**src/rtl/eink_frame_sched.sv**
```systemverilog
// rtl/eink_frame_sched.sv - e-ink panel update frame scheduler
// Sequences power-up, per-frame start/wait/gap across phases, and power-down.
module eink_frame_sched #(
    parameter int CNT_W = 16
) (
    input  logic             clk,
    input  logic             rst,
    input  logic             req_valid,
    output logic             req_ready,
    input  logic [7:0]       req_frames,
    input  logic [3:0]       req_phases,
    input  logic [CNT_W-1:0] pwr_on_dly,
    input  logic [CNT_W-1:0] pwr_off_dly,
    input  logic [CNT_W-1:0] frame_gap,
    input  logic [CNT_W-1:0] frame_timeout,
    input  logic             abort,
    input  logic             frame_done,
    output logic             frame_fresh,
    output logic             pwr_en,
    output logic [3:0]       phase_idx,
    output logic [7:0]       frame_idx,
    output logic             busy,
    output logic             upd_done,
    output logic             err
);

    typedef enum logic [2:0] {
        IDLE, PWR_UP, START, WAIT_DONE, GAP, PWR_DOWN
    } state_e;

    state_e           state_q, state_d;
    logic [CNT_W-1:0] cnt_q, cnt_d;
    logic [CNT_W:0]   cnt_nx;
    logic [7:0]       frames_q, frames_d, frame_q, frame_d;
    logic [3:0]       phases_q, phases_d, phase_q, phase_d;
    logic [CNT_W-1:0] on_q, on_d, off_q, off_d, gap_q, gap_d, tmo_q, tmo_d;
    logic             err_q, err_d, upd_done_q, upd_done_d;
    logic             req_ready_q, busy_q, pwr_en_q, frame_fresh_q;

    // Cycle count including the current cycle; a zero delay still ends after one cycle.
    assign cnt_nx = {1'b0, cnt_q} + {{CNT_W{1'b0}}, 1'b1};

    always_comb begin
        state_d    = state_q;
        cnt_d      = (&cnt_q) ? cnt_q : cnt_q + 1'b1;
        frames_d   = frames_q;
        phases_d   = phases_q;
        frame_d    = frame_q;
        phase_d    = phase_q;
        on_d       = on_q;
        off_d      = off_q;
        gap_d      = gap_q;
        tmo_d      = tmo_q;
        err_d      = err_q;
        upd_done_d = 1'b0;
        case (state_q)
            IDLE: begin
                cnt_d = '0;
                if (req_valid) begin
                    frames_d = req_frames;
                    phases_d = req_phases;
                    on_d     = pwr_on_dly;
                    off_d    = pwr_off_dly;
                    gap_d    = frame_gap;
                    tmo_d    = frame_timeout;
                    err_d    = 1'b0;
                    if (req_frames == 8'd0 || req_phases == 4'd0) begin
                        upd_done_d = 1'b1;
                    end else begin
                        frame_d = 8'd0;
                        phase_d = 4'd0;
                        state_d = PWR_UP;
                    end
                end
            end
            PWR_UP: begin
                if (abort)                          state_d = PWR_DOWN;
                else if (cnt_nx >= {1'b0, on_q})    state_d = START;
            end
            START: begin
                state_d = abort ? PWR_DOWN : WAIT_DONE;
            end
            WAIT_DONE: begin
                // Priority: abort, then frame_done, then watchdog expiry.
                if (abort) begin
                    state_d = PWR_DOWN;
                end else if (frame_done) begin
                    state_d = GAP;
                end else if (tmo_q != '0 && cnt_nx >= {1'b0, tmo_q}) begin
                    err_d   = 1'b1;
                    state_d = PWR_DOWN;
                end
            end
            GAP: begin
                if (abort) begin
                    state_d = PWR_DOWN;
                end else if (cnt_nx >= {1'b0, gap_q}) begin
                    if (frame_q != frames_q - 8'd1) begin
                        frame_d = frame_q + 8'd1;
                        state_d = START;
                    end else if (phase_q != phases_q - 4'd1) begin
                        frame_d = 8'd0;
                        phase_d = phase_q + 4'd1;
                        state_d = START;
                    end else begin
                        state_d = PWR_DOWN;
                    end
                end
            end
            PWR_DOWN: begin
                if (cnt_nx >= {1'b0, off_q}) begin
                    state_d    = IDLE;
                    upd_done_d = 1'b1;
                end
            end
            default: state_d = IDLE;
        endcase
        if (state_d != state_q) cnt_d = '0;
    end

    always_ff @(posedge clk or negedge rst) begin
        if (!rst) begin
            state_q       <= IDLE;
            cnt_q         <= '0;
            frames_q      <= '0;
            phases_q      <= '0;
            frame_q       <= '0;
            phase_q       <= '0;
            on_q          <= '0;
            off_q         <= '0;
            gap_q         <= '0;
            tmo_q         <= '0;
            err_q         <= 1'b0;
            upd_done_q    <= 1'b0;
            req_ready_q   <= 1'b1;
            busy_q        <= 1'b0;
            pwr_en_q      <= 1'b0;
            frame_fresh_q <= 1'b0;
        end else begin
            state_q       <= state_d;
            cnt_q         <= cnt_d;
            frames_q      <= frames_d;
            phases_q      <= phases_d;
            frame_q       <= frame_d;
            phase_q       <= phase_d;
            on_q          <= on_d;
            off_q         <= off_d;
            gap_q         <= gap_d;
            tmo_q         <= tmo_d;
            err_q         <= err_d;
            upd_done_q    <= upd_done_d;
            req_ready_q   <= (state_d == IDLE);
            busy_q        <= (state_d != IDLE);
            pwr_en_q      <= (state_d == PWR_UP) || (state_d == START) ||
                             (state_d == WAIT_DONE) || (state_d == GAP);
            frame_fresh_q <= (state_d == START);
        end
    end

    assign req_ready   = req_ready_q;
    assign busy        = busy_q;
    assign pwr_en      = pwr_en_q;
    assign frame_fresh = frame_fresh_q;
    assign upd_done    = upd_done_q;
    assign err         = err_q;
    assign phase_idx   = phase_q;
    assign frame_idx   = frame_q;

endmodule

```
**config.mk**
```make
export PLATFORM = asap7
export DESIGN_NAME = eink_frame_sched
export DESIGN_NICKNAME = d
export VERILOG_FILES = /design/src/rtl/eink_frame_sched.sv
export SDC_FILE = /design/constraint.sdc
export NUM_CORES = 1
export LEC_CHECK = 0
export ABC_AREA = 1
export CORE_UTILIZATION = 59
export CORNER = TC
export CTS_BUF_LIST = BUFx4_ASAP7_75t_R BUFx8_ASAP7_75t_R
export CTS_CLUSTER_SIZE = 28
export DETAILED_ROUTE_END_ITERATION = 10
export DONT_BUFFER_PORTS = 1
export PLACE_DENSITY = 0.86
export SYNTH_ARGS = -nofsm -noshare
export SYNTH_HDL_FRONTEND = slang
export SYNTH_SLANG_ARGS = --single-unit
```
**constraint.sdc**
```tcl
# times in ps, capacitances in fF
create_clock -name clk -period 460 [get_ports clk]
set_input_delay 92 -clock clk [delete_from_list [all_inputs] [get_ports clk]]
set_output_delay 92 -clock clk [all_outputs]
set_load 0.5 [all_outputs]
```
**asap7_excerpts/config.mk**
```make
# Excerpt of asap7/config.mk
# The design's config.mk overrides what is set with ?=.
export DONT_USE_CELLS          = *x1p*_ASAP7* *xp*_ASAP7*
export DONT_USE_CELLS          += SDF* ICG*
export PLACE_DENSITY ?= 0.60
export MIN_ROUTING_LAYER       ?= M2
export MIN_CLK_ROUTING_LAYER   ?= M4
export MAX_ROUTING_LAYER       ?= M7
```
**asap7_excerpts/tech.lef**
```lef
# Excerpt of asap7/lef/asap7_tech_1x_201209.lef
LAYER M1
  TYPE ROUTING ;
  DIRECTION VERTICAL ;
  PITCH 0.036 ;
  WIDTH 0.018 ;
END M1
LAYER M2
  TYPE ROUTING ;
  DIRECTION HORIZONTAL ;
  WIDTH 0.018 ;
  PITCH 0.045 0.036 ;
END M2
LAYER M3
  TYPE ROUTING ;
  DIRECTION VERTICAL ;
  PITCH 0.036 ;
  WIDTH 0.018 ;
END M3
LAYER M4
  TYPE ROUTING ;
  DIRECTION HORIZONTAL ;
  PITCH 0.048 ;
  WIDTH 0.024 ;
END M4
LAYER M5
  TYPE ROUTING ;
  DIRECTION VERTICAL ;
  PITCH 0.048 ;
  WIDTH 0.024 ;
END M5
LAYER M6
  TYPE ROUTING ;
  DIRECTION HORIZONTAL ;
  PITCH 0.064 ;
  WIDTH 0.032 ;
END M6
LAYER M7
  TYPE ROUTING ;
  DIRECTION VERTICAL ;
  PITCH 0.064 ;
  WIDTH 0.032 ;
  TYPE ROUTING ;
  DIRECTION VERTICAL ;
END M7
# Excerpt of asap7/lef/asap7sc7p5t_28_R_1x_220121a.lef
SITE asap7sc7p5t
  CLASS CORE ;
  SIZE 0.054 BY 0.270 ;
END asap7sc7p5t
```
**asap7_excerpts/setRC.tcl**
```tcl
# Excerpt of asap7/setRC.tcl
# Resistance in kohm and capacitance in fF, per um of wire. Final timing uses extracted values instead.
set_layer_rc -layer M2 -resistance 4.62311E-02 -capacitance 1.84542E-01
set_layer_rc -layer M3 -resistance 3.63251E-02 -capacitance 1.53955E-01
set_layer_rc -layer M4 -resistance 2.03083E-02 -capacitance 1.89434E-01
set_layer_rc -layer M5 -resistance 1.93005E-02 -capacitance 1.71593E-01
set_layer_rc -layer M6 -resistance 1.18619E-02 -capacitance 1.76146E-01
set_layer_rc -layer M7 -resistance 1.25311E-02 -capacitance 1.47030E-01
set_wire_rc -signal -resistance 3.23151E-02 -capacitance 1.73323E-01
set_wire_rc -clock -resistance 5.13971E-02 -capacitance 1.44549E-01
```
**asap7_excerpts/cells.lib**
```liberty
/* Excerpt of the cell library that the flow read, with its values unchanged. Cells: for some kinds
   of gate, the type with the most instances after synthesis (run 1). Some cells of the worst setup
   path after synthesis (run 1) are included. Delay tables are given for some arcs of that path, cut
   to the rows and columns near its slews and loads. The other tables are samples, cut to their
   first index points. All files have the units and conditions of the first. Other cells, attributes
   and tables are omitted. */
/* asap7/lib/NLDM/asap7sc7p5t_AO_RVT_TT_nldm_211120.lib.gz */
library (asap7sc7p5t_AO_RVT_TT_nldm_211120) {
  delay_model : table_lookup;
  capacitive_load_unit (1,ff);
  leakage_power_unit : "1pW";
  time_unit : "1ps";
  voltage_unit : "1V";
  input_threshold_pct_fall : 50;
  input_threshold_pct_rise : 50;
  nom_temperature : 25;
  nom_voltage : 0.7;
  output_threshold_pct_fall : 50;
  output_threshold_pct_rise : 50;
  slew_lower_threshold_pct_fall : 10;
  slew_lower_threshold_pct_rise : 10;
  slew_upper_threshold_pct_fall : 90;
  slew_upper_threshold_pct_rise : 90;
  operating_conditions (PVT_0P7V_25C) {
    process : 1;
    temperature : 25;
    voltage : 0.7;
  }
  lu_table_template (delay_template_7x7_x1) {
    variable_1 : input_net_transition;
    variable_2 : total_output_net_capacitance;
  }
  cell (AO21x1_ASAP7_75t_R) {
    area : 0.08748;
    leakage_power () {
      value : 121.333;
    }
    pin (Y) {
      direction : output;
      function : "(A1 * A2) + (B)";
    }
    pin (A1) {
      direction : input;
      capacitance : 0.556025;
      rise_capacitance : 0.556025;
      fall_capacitance : 0.547479;
    }
    pin (A2) {
      direction : input;
      capacitance : 0.57002;
      rise_capacitance : 0.57002;
      fall_capacitance : 0.56961;
    }
    pin (B) {
      direction : input;
      capacitance : 0.570737;
      rise_capacitance : 0.56451;
      fall_capacitance : 0.570737;
    }
  }
  cell (AOI21x1_ASAP7_75t_R) {
    area : 0.11664;
    pin (Y) {
      direction : output;
      function : "(!A1 * !B) + (!A2 * !B)";
      timing () {
        related_pin : "A2";
        timing_sense : negative_unate;
        timing_type : combinational;
        cell_fall (delay_template_7x7_x1) {
          index_1 ("10, 20, 40, 80");
          index_2 ("2.88, 5.76");
          values ( \
            "15.2868, 23.5011", \
            "17.7008, 25.9404", \
            "21.8327, 30.7354", \
            "27.9274, 38.5339" \
          );
        }
      }
    }
    pin (A1) {
      direction : input;
      capacitance : 1.11252;
      rise_capacitance : 1.09883;
      fall_capacitance : 1.11252;
    }
    pin (A2) {
      direction : input;
      capacitance : 0.963289;
      rise_capacitance : 0.963289;
      fall_capacitance : 0.962465;
    }
    pin (B) {
      direction : input;
      capacitance : 1.13437;
      rise_capacitance : 1.13437;
      fall_capacitance : 1.1324;
    }
  }
}
/* asap7/lib/NLDM/asap7sc7p5t_INVBUF_RVT_TT_nldm_220122.lib.gz */
library (asap7sc7p5t_INVBUF_RVT_TT_nldm_211120) {
  lu_table_template (delay_template_7x7_x1) {
    variable_1 : input_net_transition;
    variable_2 : total_output_net_capacitance;
  }
  cell (BUFx12f_ASAP7_75t_R) {
    area : 0.26244;
    pin (Y) {
      direction : output;
      function : "A";
      timing () {
        related_pin : "A";
        timing_sense : positive_unate;
        timing_type : combinational;
        cell_fall (delay_template_7x7_x1) {
          index_1 ("20, 40");
          index_2 ("23.04, 46.08, 92.16");
          values ( \
            "27.9103, 34.9016, 48.1752", \
            "34.0631, 41.1239, 54.4568" \
          );
        }
      }
    }
    pin (A) {
      direction : input;
      capacitance : 2.34288;
      rise_capacitance : 2.34288;
      fall_capacitance : 2.34141;
    }
  }
  cell (INVx1_ASAP7_75t_R) {
    area : 0.04374;
    leakage_power () {
      value : 51.1588;
    }
    pin (Y) {
      direction : output;
      function : "!A";
    }
    pin (A) {
      direction : input;
      capacitance : 0.619928;
      rise_capacitance : 0.619928;
      fall_capacitance : 0.619647;
    }
  }
}
/* asap7/lib/NLDM/asap7sc7p5t_OA_RVT_TT_nldm_211120.lib.gz */
library (asap7sc7p5t_OA_RVT_TT_nldm_211120) {
  lu_table_template (delay_template_7x7_x1) {
    variable_1 : input_net_transition;
    variable_2 : total_output_net_capacitance;
  }
  cell (OAI21x1_ASAP7_75t_R) {
    area : 0.11664;
    pin (Y) {
      direction : output;
      function : "(!A1 * !A2) + (!B)";
      timing () {
        related_pin : "A2";
        timing_sense : negative_unate;
        timing_type : combinational;
        cell_fall (delay_template_7x7_x1) {
          index_1 ("20, 40, 80");
          index_2 ("0.72, 1.44, 2.88");
          values ( \
            "11.1191, 13.4981, 17.8524", \
            "14.0621, 16.9359, 21.9755", \
            "17.9028, 21.7487, 28.0838" \
          );
        }
      }
    }
    pin (A1) {
      direction : input;
      capacitance : 1.1124;
      rise_capacitance : 1.1124;
      fall_capacitance : 1.09705;
    }
    pin (A2) {
      direction : input;
      capacitance : 0.952497;
      rise_capacitance : 0.952497;
      fall_capacitance : 0.952422;
    }
    pin (B) {
      direction : input;
      capacitance : 1.25069;
      rise_capacitance : 1.24855;
      fall_capacitance : 1.25069;
    }
  }
}
/* asap7/lib/NLDM/asap7sc7p5t_SEQ_RVT_TT_nldm_220123.lib */
library (asap7sc7p5t_SEQ_RVT_TT_nldm_220123) {
  lu_table_template (delay_template_7x7) {
    variable_1 : input_net_transition;
    variable_2 : total_output_net_capacitance;
  }
  power_lut_template (passive_power_template_7x1) {
    variable_1 : input_transition_time;
  }
  cell (DFFASRHQNx1_ASAP7_75t_R) {
    area : 0.37908;
    leakage_power () {
      value : 288.555;
    }
    pin (QN) {
      direction : output;
      function : "IQN";
      timing () {
        related_pin : "CLK";
        timing_sense : non_unate;
        timing_type : rising_edge;
        cell_rise (delay_template_7x7) {
          index_1 ("5, 10, 20");
          index_2 ("2.88, 5.76");
          values ( \
            "65.0016, 79.1087", \
            "66.7304, 80.8384", \
            "70.0939, 84.197" \
          );
        }
      }
    }
    pin (CLK) {
      direction : input;
      capacitance : 0.462899;
      rise_capacitance : 0.462899;
      fall_capacitance : 0.461096;
      internal_power () {
        when : "(!D * !RESETN * !SETN * !QN)";
        rise_power (passive_power_template_7x1) {
          index_1 ("5, 10, 20");
          values ( \
            "0.267014, 0.264108, 0.259228" \
          );
        }
      }
    }
    pin (D) {
      direction : input;
      capacitance : 0.561679;
      rise_capacitance : 0.561679;
      fall_capacitance : 0.558755;
    }
    pin (RESETN) {
      direction : input;
      capacitance : 0.73979;
      rise_capacitance : 0.73979;
      fall_capacitance : 0.737324;
    }
    pin (SETN) {
      direction : input;
      capacitance : 1.07945;
      rise_capacitance : 1.07724;
      fall_capacitance : 1.07945;
    }
    ff (IQN,IQNN) {
      clear : "!SETN";
      clocked_on : "CLK";
      next_state : "!D";
      preset : "!RESETN";
    }
  }
}
/* asap7/lib/NLDM/asap7sc7p5t_SIMPLE_RVT_TT_nldm_211120.lib.gz */
library (asap7sc7p5t_SIMPLE_RVT_TT_nldm_211120) {
  lu_table_template (delay_template_7x7_x1) {
    variable_1 : input_net_transition;
    variable_2 : total_output_net_capacitance;
  }
  power_lut_template (power_template_7x7_x1) {
    variable_1 : input_transition_time;
    variable_2 : total_output_net_capacitance;
  }
  cell (NAND2x1_ASAP7_75t_R) {
    area : 0.08748;
    leakage_power () {
      value : 91.2355;
    }
    pin (Y) {
      direction : output;
      function : "(!A) + (!B)";
    }
    pin (A) {
      direction : input;
      capacitance : 0.990183;
      rise_capacitance : 0.990183;
      fall_capacitance : 0.953971;
    }
    pin (B) {
      direction : input;
      capacitance : 0.990331;
      rise_capacitance : 0.988843;
      fall_capacitance : 0.990331;
    }
  }
  cell (NAND2x2_ASAP7_75t_R) {
    area : 0.1458;
    pin (Y) {
      direction : output;
      function : "(!A) + (!B)";
      timing () {
        related_pin : "B";
        timing_sense : negative_unate;
        timing_type : combinational;
        cell_rise (delay_template_7x7_x1) {
          index_1 ("10, 20, 40, 80");
          index_2 ("1.44, 2.88, 5.76, 11.52");
          values ( \
            "10.295, 13.3457, 19.2224, 30.8196", \
            "13.4508, 16.9193, 22.8014, 34.3481", \
            "17.9853, 22.6464, 30.0821, 42.0118", \
            "24.4276, 30.8978, 40.9095, 56.0028" \
          );
        }
      }
    }
    pin (A) {
      direction : input;
      capacitance : 1.92205;
      rise_capacitance : 1.92205;
      fall_capacitance : 1.84754;
    }
    pin (B) {
      direction : input;
      capacitance : 2.03952;
      rise_capacitance : 2.03814;
      fall_capacitance : 2.03952;
    }
  }
  cell (NOR2x1_ASAP7_75t_R) {
    area : 0.08748;
    leakage_power () {
      value : 82.0628;
    }
    pin (Y) {
      direction : output;
      function : "(!A * !B)";
      internal_power () {
        related_pin : "B";
        rise_power (power_template_7x7_x1) {
          index_1 ("5, 10, 20");
          index_2 ("0.72, 1.44");
          values ( \
            "0.228081, 0.232551", \
            "0.22085, 0.227728", \
            "0.215885, 0.21955" \
          );
        }
      }
    }
    pin (A) {
      direction : input;
      capacitance : 1.00136;
      rise_capacitance : 0.963743;
      fall_capacitance : 1.00136;
    }
    pin (B) {
      direction : input;
      capacitance : 1.01718;
      rise_capacitance : 1.01718;
      fall_capacitance : 1.01471;
    }
  }
  cell (NOR2x2_ASAP7_75t_R) {
    area : 0.1458;
    pin (Y) {
      direction : output;
      function : "(!A * !B)";
      timing () {
        related_pin : "A";
        timing_sense : negative_unate;
        timing_type : combinational;
        cell_fall (delay_template_7x7_x1) {
          index_1 ("40, 80");
          index_2 ("2.88, 5.76, 11.52, 23.04");
          values ( \
            "21.9103, 27.9938, 37.7915, 56.8479", \
            "29.2631, 37.7358, 50.7992, 71.1425" \
          );
        }
      }
      timing () {
        related_pin : "B";
        timing_sense : negative_unate;
        timing_type : combinational;
        cell_fall (delay_template_7x7_x1) {
          index_1 ("20, 40");
          index_2 ("1.44, 2.88, 5.76");
          values ( \
            "11.8038, 14.945, 20.0166", \
            "15.4181, 19.7415, 26.3428" \
          );
        }
      }
    }
    pin (A) {
      direction : input;
      capacitance : 1.93079;
      rise_capacitance : 1.86264;
      fall_capacitance : 1.93079;
    }
    pin (B) {
      direction : input;
      capacitance : 2.05083;
      rise_capacitance : 2.05083;
      fall_capacitance : 2.04352;
    }
  }
}
```
# Use of the excerpt's cells after synthesis (run 1)
# synth_cell_usage
cell,count,area_um2
INVx1,155,6.780
NOR2x1,115,10.060
DFFASRHQNx1,113,42.836
AO21x1,110,9.623
NAND2x1,101,8.835
OAI21x1,58,6.765
AOI21x1,55,6.415
NAND2x2,14,2.041
NOR2x2,8,1.166
BUFx12f,2,0.525
types not in the excerpt (27),288,34.846
all cells,1019,129.893

# Cell delays on the worst setup path before layout (run 1)
# No wires, ideal clock.
# synth_launch
path_kind,flip-flop to flip-flop
launch_clock_arrival_ps,0.0
# synth_path_arcs
cell,pins,edges,input_slew_ps,fanout,load_fF,cell_delay_ps,out_arrival_ps
DFFASRHQNx1,CLK -> QN,rise -> rise,0.0,3,3.32,65.4,65.4
NOR2x2,A -> Y,rise -> fall,43.0,7,7.19,31.2,96.7
NAND2x2,A -> Y,fall -> rise,35.7,7,8.37,35.7,132.4
NOR2x2,A -> Y,rise -> fall,47.2,7,12.33,41.5,173.9
NAND2x2,B -> Y,fall -> rise,52.4,6,6.48,35.1,208.9
OAI21x1,A2 -> Y,rise -> fall,41.4,2,2.63,21.3,230.3
NAND2x2,B -> Y,fall -> rise,29.6,6,5.52,25.7,256.0
OAI21x1,A2 -> Y,rise -> fall,35.9,2,2.01,18.1,274.1
NOR2x1,B -> Y,fall -> rise,24.2,2,1.95,19.0,293.1
NAND2x1,B -> Y,rise -> fall,24.6,1,1.93,15.7,308.8
NOR2x2,A -> Y,fall -> rise,18.9,1,2.04,14.4,323.2
NAND2x2,B -> Y,rise -> fall,18.0,2,3.00,12.9,336.1
NAND2x2,B -> Y,fall -> rise,15.1,3,2.88,15.2,351.3
AOI21x1,A2 -> Y,rise -> fall,23.0,3,3.43,19.9,371.2
NAND2x2,A -> Y,fall -> rise,33.1,1,2.05,20.9,392.0
NOR2x2,B -> Y,rise -> fall,21.5,3,2.90,15.3,407.4
NAND3x1,A -> Y,fall -> rise,18.6,1,1.92,19.5,426.9
NAND2x2,A -> Y,rise -> fall,32.9,7,10.01,26.6,453.5
BUFx12f,A -> Y,fall -> fall,37.4,10,26.04,34.2,487.7
NOR3x2,B -> Y,fall -> rise,22.0,1,0.56,13.8,501.5
# synth_path_end
arrival_time_ps,501.5
required_ps,436.8
path_slack_ps,-64.7

==> results.yml, run 1 <==
outcome:
  status: "finished, violations left"
  violations: "setup timing"
power_and_ir_drop:
  swShare_pct: 44.6
  switchingPower_uw: 787
  p_seq_share_pct: 28.8
  p_comb_share_pct: 55.0
  p_per_area_nw_per_um2: 11400
  pwr-share-clk_pct: 16.2
  internal_power_uw: 978
  p_total_uw: 1770
  p_leak_uw: 0.130
  ir_worst_vdd_mv: 4.32
critical_path:
  crit_top_cell: "NAND2x2"
  critPathTopFamily: "simple AND/OR/NAND/NOR gates"
  endpoint_kind: "flop"
  critical-path-slowest-cell: "DFFASRHQNx1"
  path_max_fanout: 11
  cp_cell_sequence: "NOR2x2 -> NAND2x2 -> NOR2x2 -> BUFx3 -> NAND2x2 -> OAI21x1 -> NAND2x2 -> NOR2x1 -> OAI21x1 -> NOR2x1 -> NAND2x1 -> NOR2x1 -> NOR2x1 -> AOI21x1 -> NAND2x2 -> NOR2x2 -> NAND3x1 -> NAND2x2 -> BUFx6f -> NOR3x1"
  crit_buf_inv: 2
  start_kind: "flop"
  crit_type: "reg -> reg"
  max_stage_delay_ps: 68
  arrival_ps: 560
  cp.required_ps: 517
logic_synthesis:
  yosys-top-cells-count: "INVx1 (155), NOR2x1 (115), DFFASRHQNx1 (113), AO21x1 (110), NAND2x1 (101)"
  synthCells: 1019
  async_flop_share_pct: 100
  synth_cell_type_count: 37
  yosys_warnings: 1
  synth.most_common_cell: "INVx1"
  yosysTopAreaCell: "DFFASRHQNx1"
  ys_ff_latch: 113
  avgSynthCellArea_sq_um: 0.127
  synth_ff_type: "DFFASRHQNx1"
  synthTopCellsByArea: "DFFASRHQNx1 (33%), NOR2x1 (7.7%), AO21x1 (7.4%)"
  syn-cell-area_sq_um: 130
  yosysSeqAreaShare_pct: 33.0
  synth_top_cell_area_share_pct: 33.0
final_layout:
  nets: 1342
  diodes: 0
  area_growth_syn_to_layout_pct: 19.0
  utilization_pct: 71.6
  fin_cells: 1382
  drive_above_1_share_pct: 25.4
  nFillCells: 968
  postLayoutCellArea_sq_um: 155
routing:
  drc: 0
  avgViaCountPerCell: 7.08
  route.antenna.remaining_nets: 0
  first_pass_iters: 5
  vias: 9784
  drt-total-wl_mm: 2.90
  wl_per_cell_microns: 2.10
  drt_iter0_drc: 167
sta:
  rsz0062_at_grt: "true"
  worst_slew_pin_slew_ps: 215
  fin_skew_ps: 4.89
  clock.fmax_ghz: 1.99
  relSlewSlack_pct: 32.7
  maxSlewViolCount: 0
  finalCriticalPeriod_ps: 502
  fin_crit_sh_pct: 109
  setup_ws_ps: -42.1
  hold_viol: 0
  hold_ws_ps: 15.8
  setup_viol: 31
global_route:
  grt_pass1_wl_mm: 4.50
  grt_pass1_vias: 9002
  grt.overflow.total: 0
  grt_start_max_net_pins: 90
  grt_usage_pct: 12.4
die:
  start_util_pct: 60.2
  rows: 54
  die_width_microns: 16.8
  pin_count: 99
  die_y_microns: 16.8
  dieArea_sq_um: 283
  core_sq_um: 216
cts:
  tritoncts: "built"
  clock_tree.buffer_depth: 2
  worstSkewPairLatency_ps: 79
  cts-root-buf: "BUFx4"
  cts.htree.levels: 4
  cts_buffers: 17
  cts.clk_slew.worst_paths_ps: 17
  clock-sinks: 113
placed_design:
  place_area_sq_um: 147
  dp_cells: 1329
  place_congestion: 0.597
  port_buffers: 0
  dp_hpwl_mm: 2.17
min_path:
  holdCritPathClass: "in -> reg"
flow_run:
  cap_violations: 0
kinds of logic after synthesis:
logic type,synth area share [%]
AO/OA/AOI/OAI,21.0
other,0.0337
AND/OR/NAND/NOR,33.4
buffers and inverters,7.53
flip-flops,33.0
adder cells (fa/ha/maj),0.404
XOR/XNOR,4.69
repair_timing:
item | CTS | global route
setup endpoints to repair | 31 | 34
pin swaps | 24 | 27
setup buffers | 8 | 12
endpoints found under the hold margin | 89 | 0
hold buffers | 2 | 0
layer usage:
layer | routed length [microns] | vias to the layer above | GRT usage (%)
M7 | 9 | - | 0.343
M6 | 3 | 2 | 0
M5 | 104 | 4 | 3.08
M4 | 333 | 89 | 3.53
M3 | 1510 | 697 | 26.7
M2 | 942 | 5312 | 26.8
M1 | - | 3680 | -
stage by stage:
step / worst slack, ps / TNS [ps]
2_1_floorplan: -62.3 / -1247
6_report: -42.1 / -989
3_5_place_dp: -35.8 / -743
4_1_cts: -33.0 / -751
3_3_place_gp: -28.0 / -564
5_1_grt: -55.0 / -1426
cells in the final DEF (no fill, tap or decap), types with 3 or more instances in the layout:
cell | synthesis | routed
AND2x2 | 28 | 27
AND3x1 | 76 | 76
AND4x1 | 3 | 3
AO21x1 | 110 | 110
AOI21x1 | 55 | 55
AOI22x1 | 5 | 5
BUFx3 | 1 | 122
BUFx4 | 0 | 3
BUFx6f | 1 | 18
BUFx8 | 0 | 19
DFFASRHQNx1 | 113 | 113
INVx1 | 155 | 149
INVx2 | 1 | 7
INVx3 | 0 | 4
INVx5 | 0 | 3
MAJx2 | 4 | 4
NAND2x1 | 101 | 93
NAND2x2 | 14 | 22
NAND3x1 | 26 | 26
NOR2x1 | 115 | 108
NOR2x2 | 8 | 15
NOR3x1 | 17 | 17
NOR3x2 | 10 | 10
OA21x2 | 16 | 16
OAI21x1 | 58 | 58
OAI22x1 | 6 | 6
OR3x1 | 8 | 8
TIEHIx1 | 1 | 113
XNOR2x2 | 4 | 4
XOR2x2 | 34 | 34
sequential cells by signal (all words and copies together) (netlist names):
signal,count
cnt_q,16
gap_q,16
off_q,16
on_q,16
tmo_q,16
frame_idx,8
frames_q,8
phase_idx,4
phases_q,4
state_q,3
busy,1
err,1
frame_fresh,1
pwr_en,1
req_ready,1
upd_done,1
worst reg2reg max path: stages (launching register included):
cell	delay, ps
DFFASRHQNx1	68
NOR2x2	25
NAND2x2	28
NOR2x2	25
BUFx3	26
NAND2x2	17
OAI21x1	18
NAND2x2	23
NOR2x1	15
OAI21x1	20
NOR2x1	15
NAND2x1	16
NOR2x1	21
NOR2x1	24
AOI21x1	18
NAND2x2	19
NOR2x2	14
NAND3x1	20
NAND2x2	15
BUFx6f	30
NOR3x1	26
power by group through the flow:
stage               clock network (uW)  logic, uW  registers (uW)
floorplan                            0        822             496
detailed placement                   0        924             511
global route                       296       1010             515
global placement                     0        910             510
finish                             285        971             509
CTS                                286        957             507
cell type report:
type                    count  area (sq um)  share of cell area [%]
inverters                 156          6.94                    4.49
multi-input cells         715          78.2                    50.6
tie cells                 113          4.94                    3.20
repair buffers            145          14.0                    9.09
clock inverters            11         0.991                   0.642
clock buffers              21          3.46                    2.24
well taps                 108          3.15                    2.04
flip-flops and latches    113          42.8                    27.7
path summary, 6_finish.rpt:
kind | startpoint | end | slack [ps] | depth (start not counted)
max in group asynchronous | rst | req_ready | 380 | 1
setup / recovery | cnt_q[2] | cnt_q[4] | -42 | 20
min in group asynchronous | rst | on_q[13] | 26 | 1
hold reg to reg | frame_idx[3] | frame_idx[3] | 57 | 1
hold / removal | frame_timeout[3] | tmo_q[3] | 16 | 1
setup reg to reg | cnt_q[2] | cnt_q[4] | -42 | 20
No activity file was read; power rests on OpenSTA's default activity.
==> run 2, diff against run 1 <==
--- a/config.mk
+++ b/config.mk
@@ -6,13 +6,13 @@
 export NUM_CORES = 1
 export LEC_CHECK = 0
 export ABC_AREA = 1
-export CORE_UTILIZATION = 59
+export CORE_UTILIZATION = 51
 export CORNER = TC
 export CTS_BUF_LIST = BUFx4_ASAP7_75t_R BUFx8_ASAP7_75t_R
 export CTS_CLUSTER_SIZE = 28
 export DETAILED_ROUTE_END_ITERATION = 10
 export DONT_BUFFER_PORTS = 1
-export PLACE_DENSITY = 0.86
+export PLACE_DENSITY = 0.77
 export SYNTH_ARGS = -nofsm -noshare
 export SYNTH_HDL_FRONTEND = slang
 export SYNTH_SLANG_ARGS = --single-unit
==> run 2 against run 1 <==
Net effect:
- the flow still finishes with violations (setup timing)
- first-iteration DRC count rose by 9.6%
- wire length shrank 0.24%
- combinational power increased by 2.2%
- flip-flop and latch count unchanged
- clock power is essentially flat
- utilization is 8.3 points lower
- worst hold slack worse by 9.0 ps
- non-clock buffer count increased by 18
==> results.yml, run 2 (same netlist as run 1, synthesis figures left out) <==
outcome:
  status: "finished, violations left"
  violations: "setup timing"
critical_path:
  start_kind: "flop"
  cp.required_ps: 520
  path_max_fanout: 9
  endpoint_kind: "flop"
  arrival_ps: 551
  crit_type: "reg -> reg"
cts:
  cts.htree.levels: 4
  cts.clk_slew.worst_paths_ps: 17
  cts-root-buf: "BUFx4"
  worstSkewPairLatency_ps: 82
  cts_buffers: 17
  clock_tree.buffer_depth: 2
  tritoncts: "built"
  clock-sinks: 113
die:
  die_y_microns: 18.0
  start_util_pct: 52.1
  dieArea_sq_um: 323
  die_width_microns: 18.0
  core_sq_um: 249
  pin_count: 99
  rows: 58
min_path:
  holdCritPathClass: "in -> async"
sta:
  finalCriticalPeriod_ps: 491
  relSlewSlack_pct: 40.3
  maxSlewViolCount: 0
  tns_ps: -687
  worst_slew_pin_slew_ps: 191
  clock.fmax_ghz: 2.04
  fin_skew_ps: 6.97
  fin_crit_sh_pct: 107
  setup_viol: 29
  hold_viol: 0
  rsz0062_at_grt: "true"
  setup_ws_ps: -31.4
routing:
  drc: 0
  drt-total-wl_mm: 2.90
  route.antenna.remaining_nets: 0
  wl_per_cell_microns: 2.06
  avgViaCountPerCell: 6.84
  vias: 9631
  drt_iter0_drc: 183
  first_pass_iters: 4
flow_run:
  cap_violations: 0
power_and_ir_drop:
  ir_worst_vdd_mv: 4.19
  p_total_uw: 1780
  p_leak_uw: 0.137
  p_per_area_nw_per_um2: 11300
final_layout:
  layout.cells.most_common: "INVx1"
  final_cell_mix: "INVx1 (153), BUFx3 (131), DFFASRHQNx1 (113), TIEHIx1 (113), AO21x1 (110)"
  drive_above_1_share_pct: 27.1
  area_growth_syn_to_layout_pct: 21.7
  nets: 1361
  diodes: 0
  utilization_pct: 63.4
  postLayoutCellArea_sq_um: 158
global_route:
  grt_start_max_net_pins: 68
  grt_usage_pct: 11.1
  grt_pass1_wl_mm: 4.56
  grt.overflow.total: 0
  grt_pass1_vias: 8967
placed_design:
  place_area_sq_um: 148
  dp_hpwl_mm: 2.16
  place_congestion: 0.598
  port_buffers: 0
## run 2: layer usage
layer	wire length [microns]	global-route usage, %
M2	981	24.5
M3	1500	23.6
M4	319	3.35
M5	91	2.43
M6	0	0
M7	0	0
## run 2: stage by stage
stage          setup WS [ps]  hold WS (ps)  instances
2_1_floorplan          -62.3          56.0       1131
3_3_place_gp           -30.2          57.4       1348
3_5_place_dp           -37.8          58.6       1348
4_1_cts                -25.4          6.40       1399
5_1_grt                -47.2          2.28       1409
6_report               -31.4          6.76       1409
## run 2: worst paths after layout
check	start	to	slack, ps	depth (start not counted)
max	cnt_q[0]	cnt_q[2]	-31	18
min	rst	req_ready	7	1
max reg2reg	cnt_q[0]	cnt_q[2]	-31	18
min reg2reg	frame_idx[3]	frame_idx[3]	60	1
max in group asynchronous	rst	tmo_q[1]	402	1
min in group clk	req_frames[7]	frames_q[7]	13	1
## run 2: final cells by class
class / count / area, sq um
fill: 1218 / 91.4
clock buffer: 18 / 3.08
inverter: 156 / 6.90
clock inverter: 14 / 1.33
sequential: 113 / 42.8
timing repair buffer: 163 / 16.4
tie: 113 / 4.94
tap: 116 / 3.38
multi-input combinational: 716 / 79.2
## run 2: critical path, cell delays in order (launching register included)
cell and delay, ps:
DFFASRHQNx1 68, NOR2x2 22, NAND2x2 26, NOR2x2 28, NAND2x2 32, OAI21x1 28
BUFx3 29, AOI21x1 13, NOR2x1 17, NAND3x1 21, NOR2x1 22, OAI21x1 27
NAND2x1 19, INVx1 14, OAI21x1 14, AOI21x1 21, NAND2x2 20, BUFx12f 26
NOR3x1 16
## run 2: where the power goes
| part | internal, uW | switching [uW] |
|---|---|---|
| sequential | 401 | 104 |
| clock | 144 | 142 |
| combinational | 442 | 550 |
| total | 988 | 796 |
## run 2: what timing repair did
action	CTS	global route
setup buffers	14	11
hold endpoints to repair	57	0
setup endpoints to repair	31	32
hold buffers	3	0
gates cloned	2	0
pin swaps	21	64
==> run 3, diff against run 2 <==
--- a/config.mk
+++ b/config.mk
@@ -6,13 +6,13 @@
 export NUM_CORES = 1
 export LEC_CHECK = 0
 export ABC_AREA = 1
-export CORE_UTILIZATION = 51
+export CORE_UTILIZATION = 50
 export CORNER = TC
 export CTS_BUF_LIST = BUFx4_ASAP7_75t_R BUFx8_ASAP7_75t_R
 export CTS_CLUSTER_SIZE = 28
 export DETAILED_ROUTE_END_ITERATION = 10
 export DONT_BUFFER_PORTS = 1
-export PLACE_DENSITY = 0.77
+export PLACE_DENSITY = 0.76
 export SYNTH_ARGS = -nofsm -noshare
 export SYNTH_HDL_FRONTEND = slang
 export SYNTH_SLANG_ARGS = --single-unit
==> run 3 against run 2 <==
Net effect:
- the flow still finishes with violations (setup timing)
- first-iteration DRC count up 39%
- sequential share of layout area up 0.13 points
- cell area down 0.46%
- count of clock-buffer cells in the layout unchanged
- utilization down 1.8 points
- worst hold slack better by 2.3 ps
- via count up 0.56%
- non-clock buffer count up 4
- clock skew up 1.2 ps
- power down 0.55%
- clock power about the same
- largest cell class unchanged
==> results.yml, run 3 (same netlist as run 1, synthesis figures left out) <==
critical_path:
  cp.required_ps: 518
  start_kind: "flop"
  path_max_fanout: 8
  ff2ff_path_depth: 19
  crit_type: "reg -> reg"
  arrival_ps: 553
  endpoint_kind: "flop"
sta:
  setup_viol: 31
  maxSlewViolCount: 0
  finalCriticalPeriod_ps: 495
  setup_ws_ps: -35.3
  hold_viol: 0
  clock.fmax_ghz: 2.02
  rsz0062_at_grt: "true"
  fin_crit_sh_pct: 108
  relSlewSlack_pct: 28.8
  worst_slew_pin_slew_ps: 228
  fin_skew_ps: 8.22
routing:
  route.antenna.remaining_nets: 0
  drt_iter0_drc: 255
  wl_per_cell_microns: 2.02
  drt-total-wl_mm: 2.86
  vias: 9685
  dr_wl_m4_microns: 297
  drc: 0
  wl_m2_mm: 1.03
  avgViaCountPerCell: 6.85
  first_pass_iters: 4
  dr_wl_m3_mm: 1.45
final_layout:
  utilization_pct: 61.6
  layout.cells.most_common: "INVx1"
  nFillCells: 1294
  drive_above_1_share_pct: 26.8
  area_growth_syn_to_layout_pct: 21.2
  diodes: 0
  final_cell_mix: "INVx1 (149), BUFx3 (138), DFFASRHQNx1 (113), TIEHIx1 (113), NOR2x1 (112)"
  nets: 1364
cts:
  clock_tree.buffer_depth: 2
  worstSkewPairLatency_ps: 82
  cts_buffers: 17
  cts.htree.levels: 4
  clock-sinks: 113
  cts.clk_slew.worst_paths_ps: 17
  cts-root-buf: "BUFx4"
  tritoncts: "built"
global_route:
  grt_start_max_net_pins: 107
  grt_pass1_wl_mm: 4.48
  grt_pass1_vias: 8893
  grt_usage_pct: 10.7
  grt.overflow.total: 0
power_and_ir_drop:
  p_per_area_nw_per_um2: 11300
  p_total_uw: 1770
  p_leak_uw: 0.135
  ir_worst_vdd_mv: 4.80
placed_design:
  place_congestion: 0.589
  place_ws_ps: -33.8
  dp_hpwl_mm: 2.19
  port_buffers: 0
die:
  core_sq_um: 255
  rows: 59
  dieArea_sq_um: 328
  pin_count: 99
  die_y_microns: 18.1
  start_util_pct: 50.8
  die_width_microns: 18.1
outcome:
  status: "finished, violations left"
  violations: "setup timing"
flow_run:
  cap_violations: 0
min_path:
  holdCritPathClass: "in -> async"
## run 3: worst paths after layout
check / to / start / slack [ps]
max: cnt_q[5] / cnt_q[10] / -35
min: off_q[4] / rst / 9
max reg2reg: cnt_q[5] / cnt_q[10] / -35
min reg2reg: frame_idx[3] / frame_idx[3] / 59
max in group asynchronous: tmo_q[9] / rst / 362
min in group clk: gap_q[0] / frame_gap[0] / 13
## run 3: worst max-delay path: stages, from the launching register on
cell,delay [ps]
DFFASRHQNx1,71
NOR2x1,23
NAND2x1,26
NOR3x1,39
BUFx3,32
NOR2x1,26
BUFx3,31
NOR2x1,13
OAI21x1,18
NOR2x1,13
NAND2x1,15
OAI21x1,12
OAI21x1,23
NAND2x1,19
INVx1,14
OAI21x1,13
AOI21x1,19
NAND2x2,17
BUFx6f,30
NOR3x1,13
## run 3: area by class of cell
cell class                      count  area (sq um)  area share (%)
Multi-Input combinational cell    715          78.4            49.8
Sequential cell                   113          42.8            27.2
Timing Repair Buffer              167          16.2            10.3
Inverter                          156          6.93            4.40
Tie cell                          113          4.94            3.14
Tap cell                          118          3.44            2.19
Clock buffer                       18          3.08            1.95
Clock inverter                     14          1.52           0.963
## run 3: metrics by stage
step	cell area [sq um]	std cells	TNS, ps	hold slack, ps
final	157	1414	-811	9.02
after global routing	157	1414	-1289	8.61
after CTS	156	1406	-512	12.4
after detailed placement	149	1360	-745	59.8
after global placement	149	1360	-550	57.4
after floorplan	135	1131	-1247	56.0
## run 3: what timing repair did
action,4_1_cts,5_1_grt
setup endpoints to repair,31,33
cloned,0,0
hold endpoints to repair,106,0
pin swaps,27,14
hold buffers,2,0
setup buffers,12,8
## run 3: report_power, final
part / internal, uW / switching (uW)
clock: 144 / 140
combinational: 437 / 545
sequential: 402 / 107
total: 983 / 791
## run 3: layer usage
metal  vias to the layer above  share of wire, %  track usage [%]
M7                           -                 0                0
M6                           0                 0                0
M5                           0               2.8             2.35
M4                          73                10             2.97
M3                         576                51             22.1
M2                        5313                36             24.8
M1                        3723                 -                -
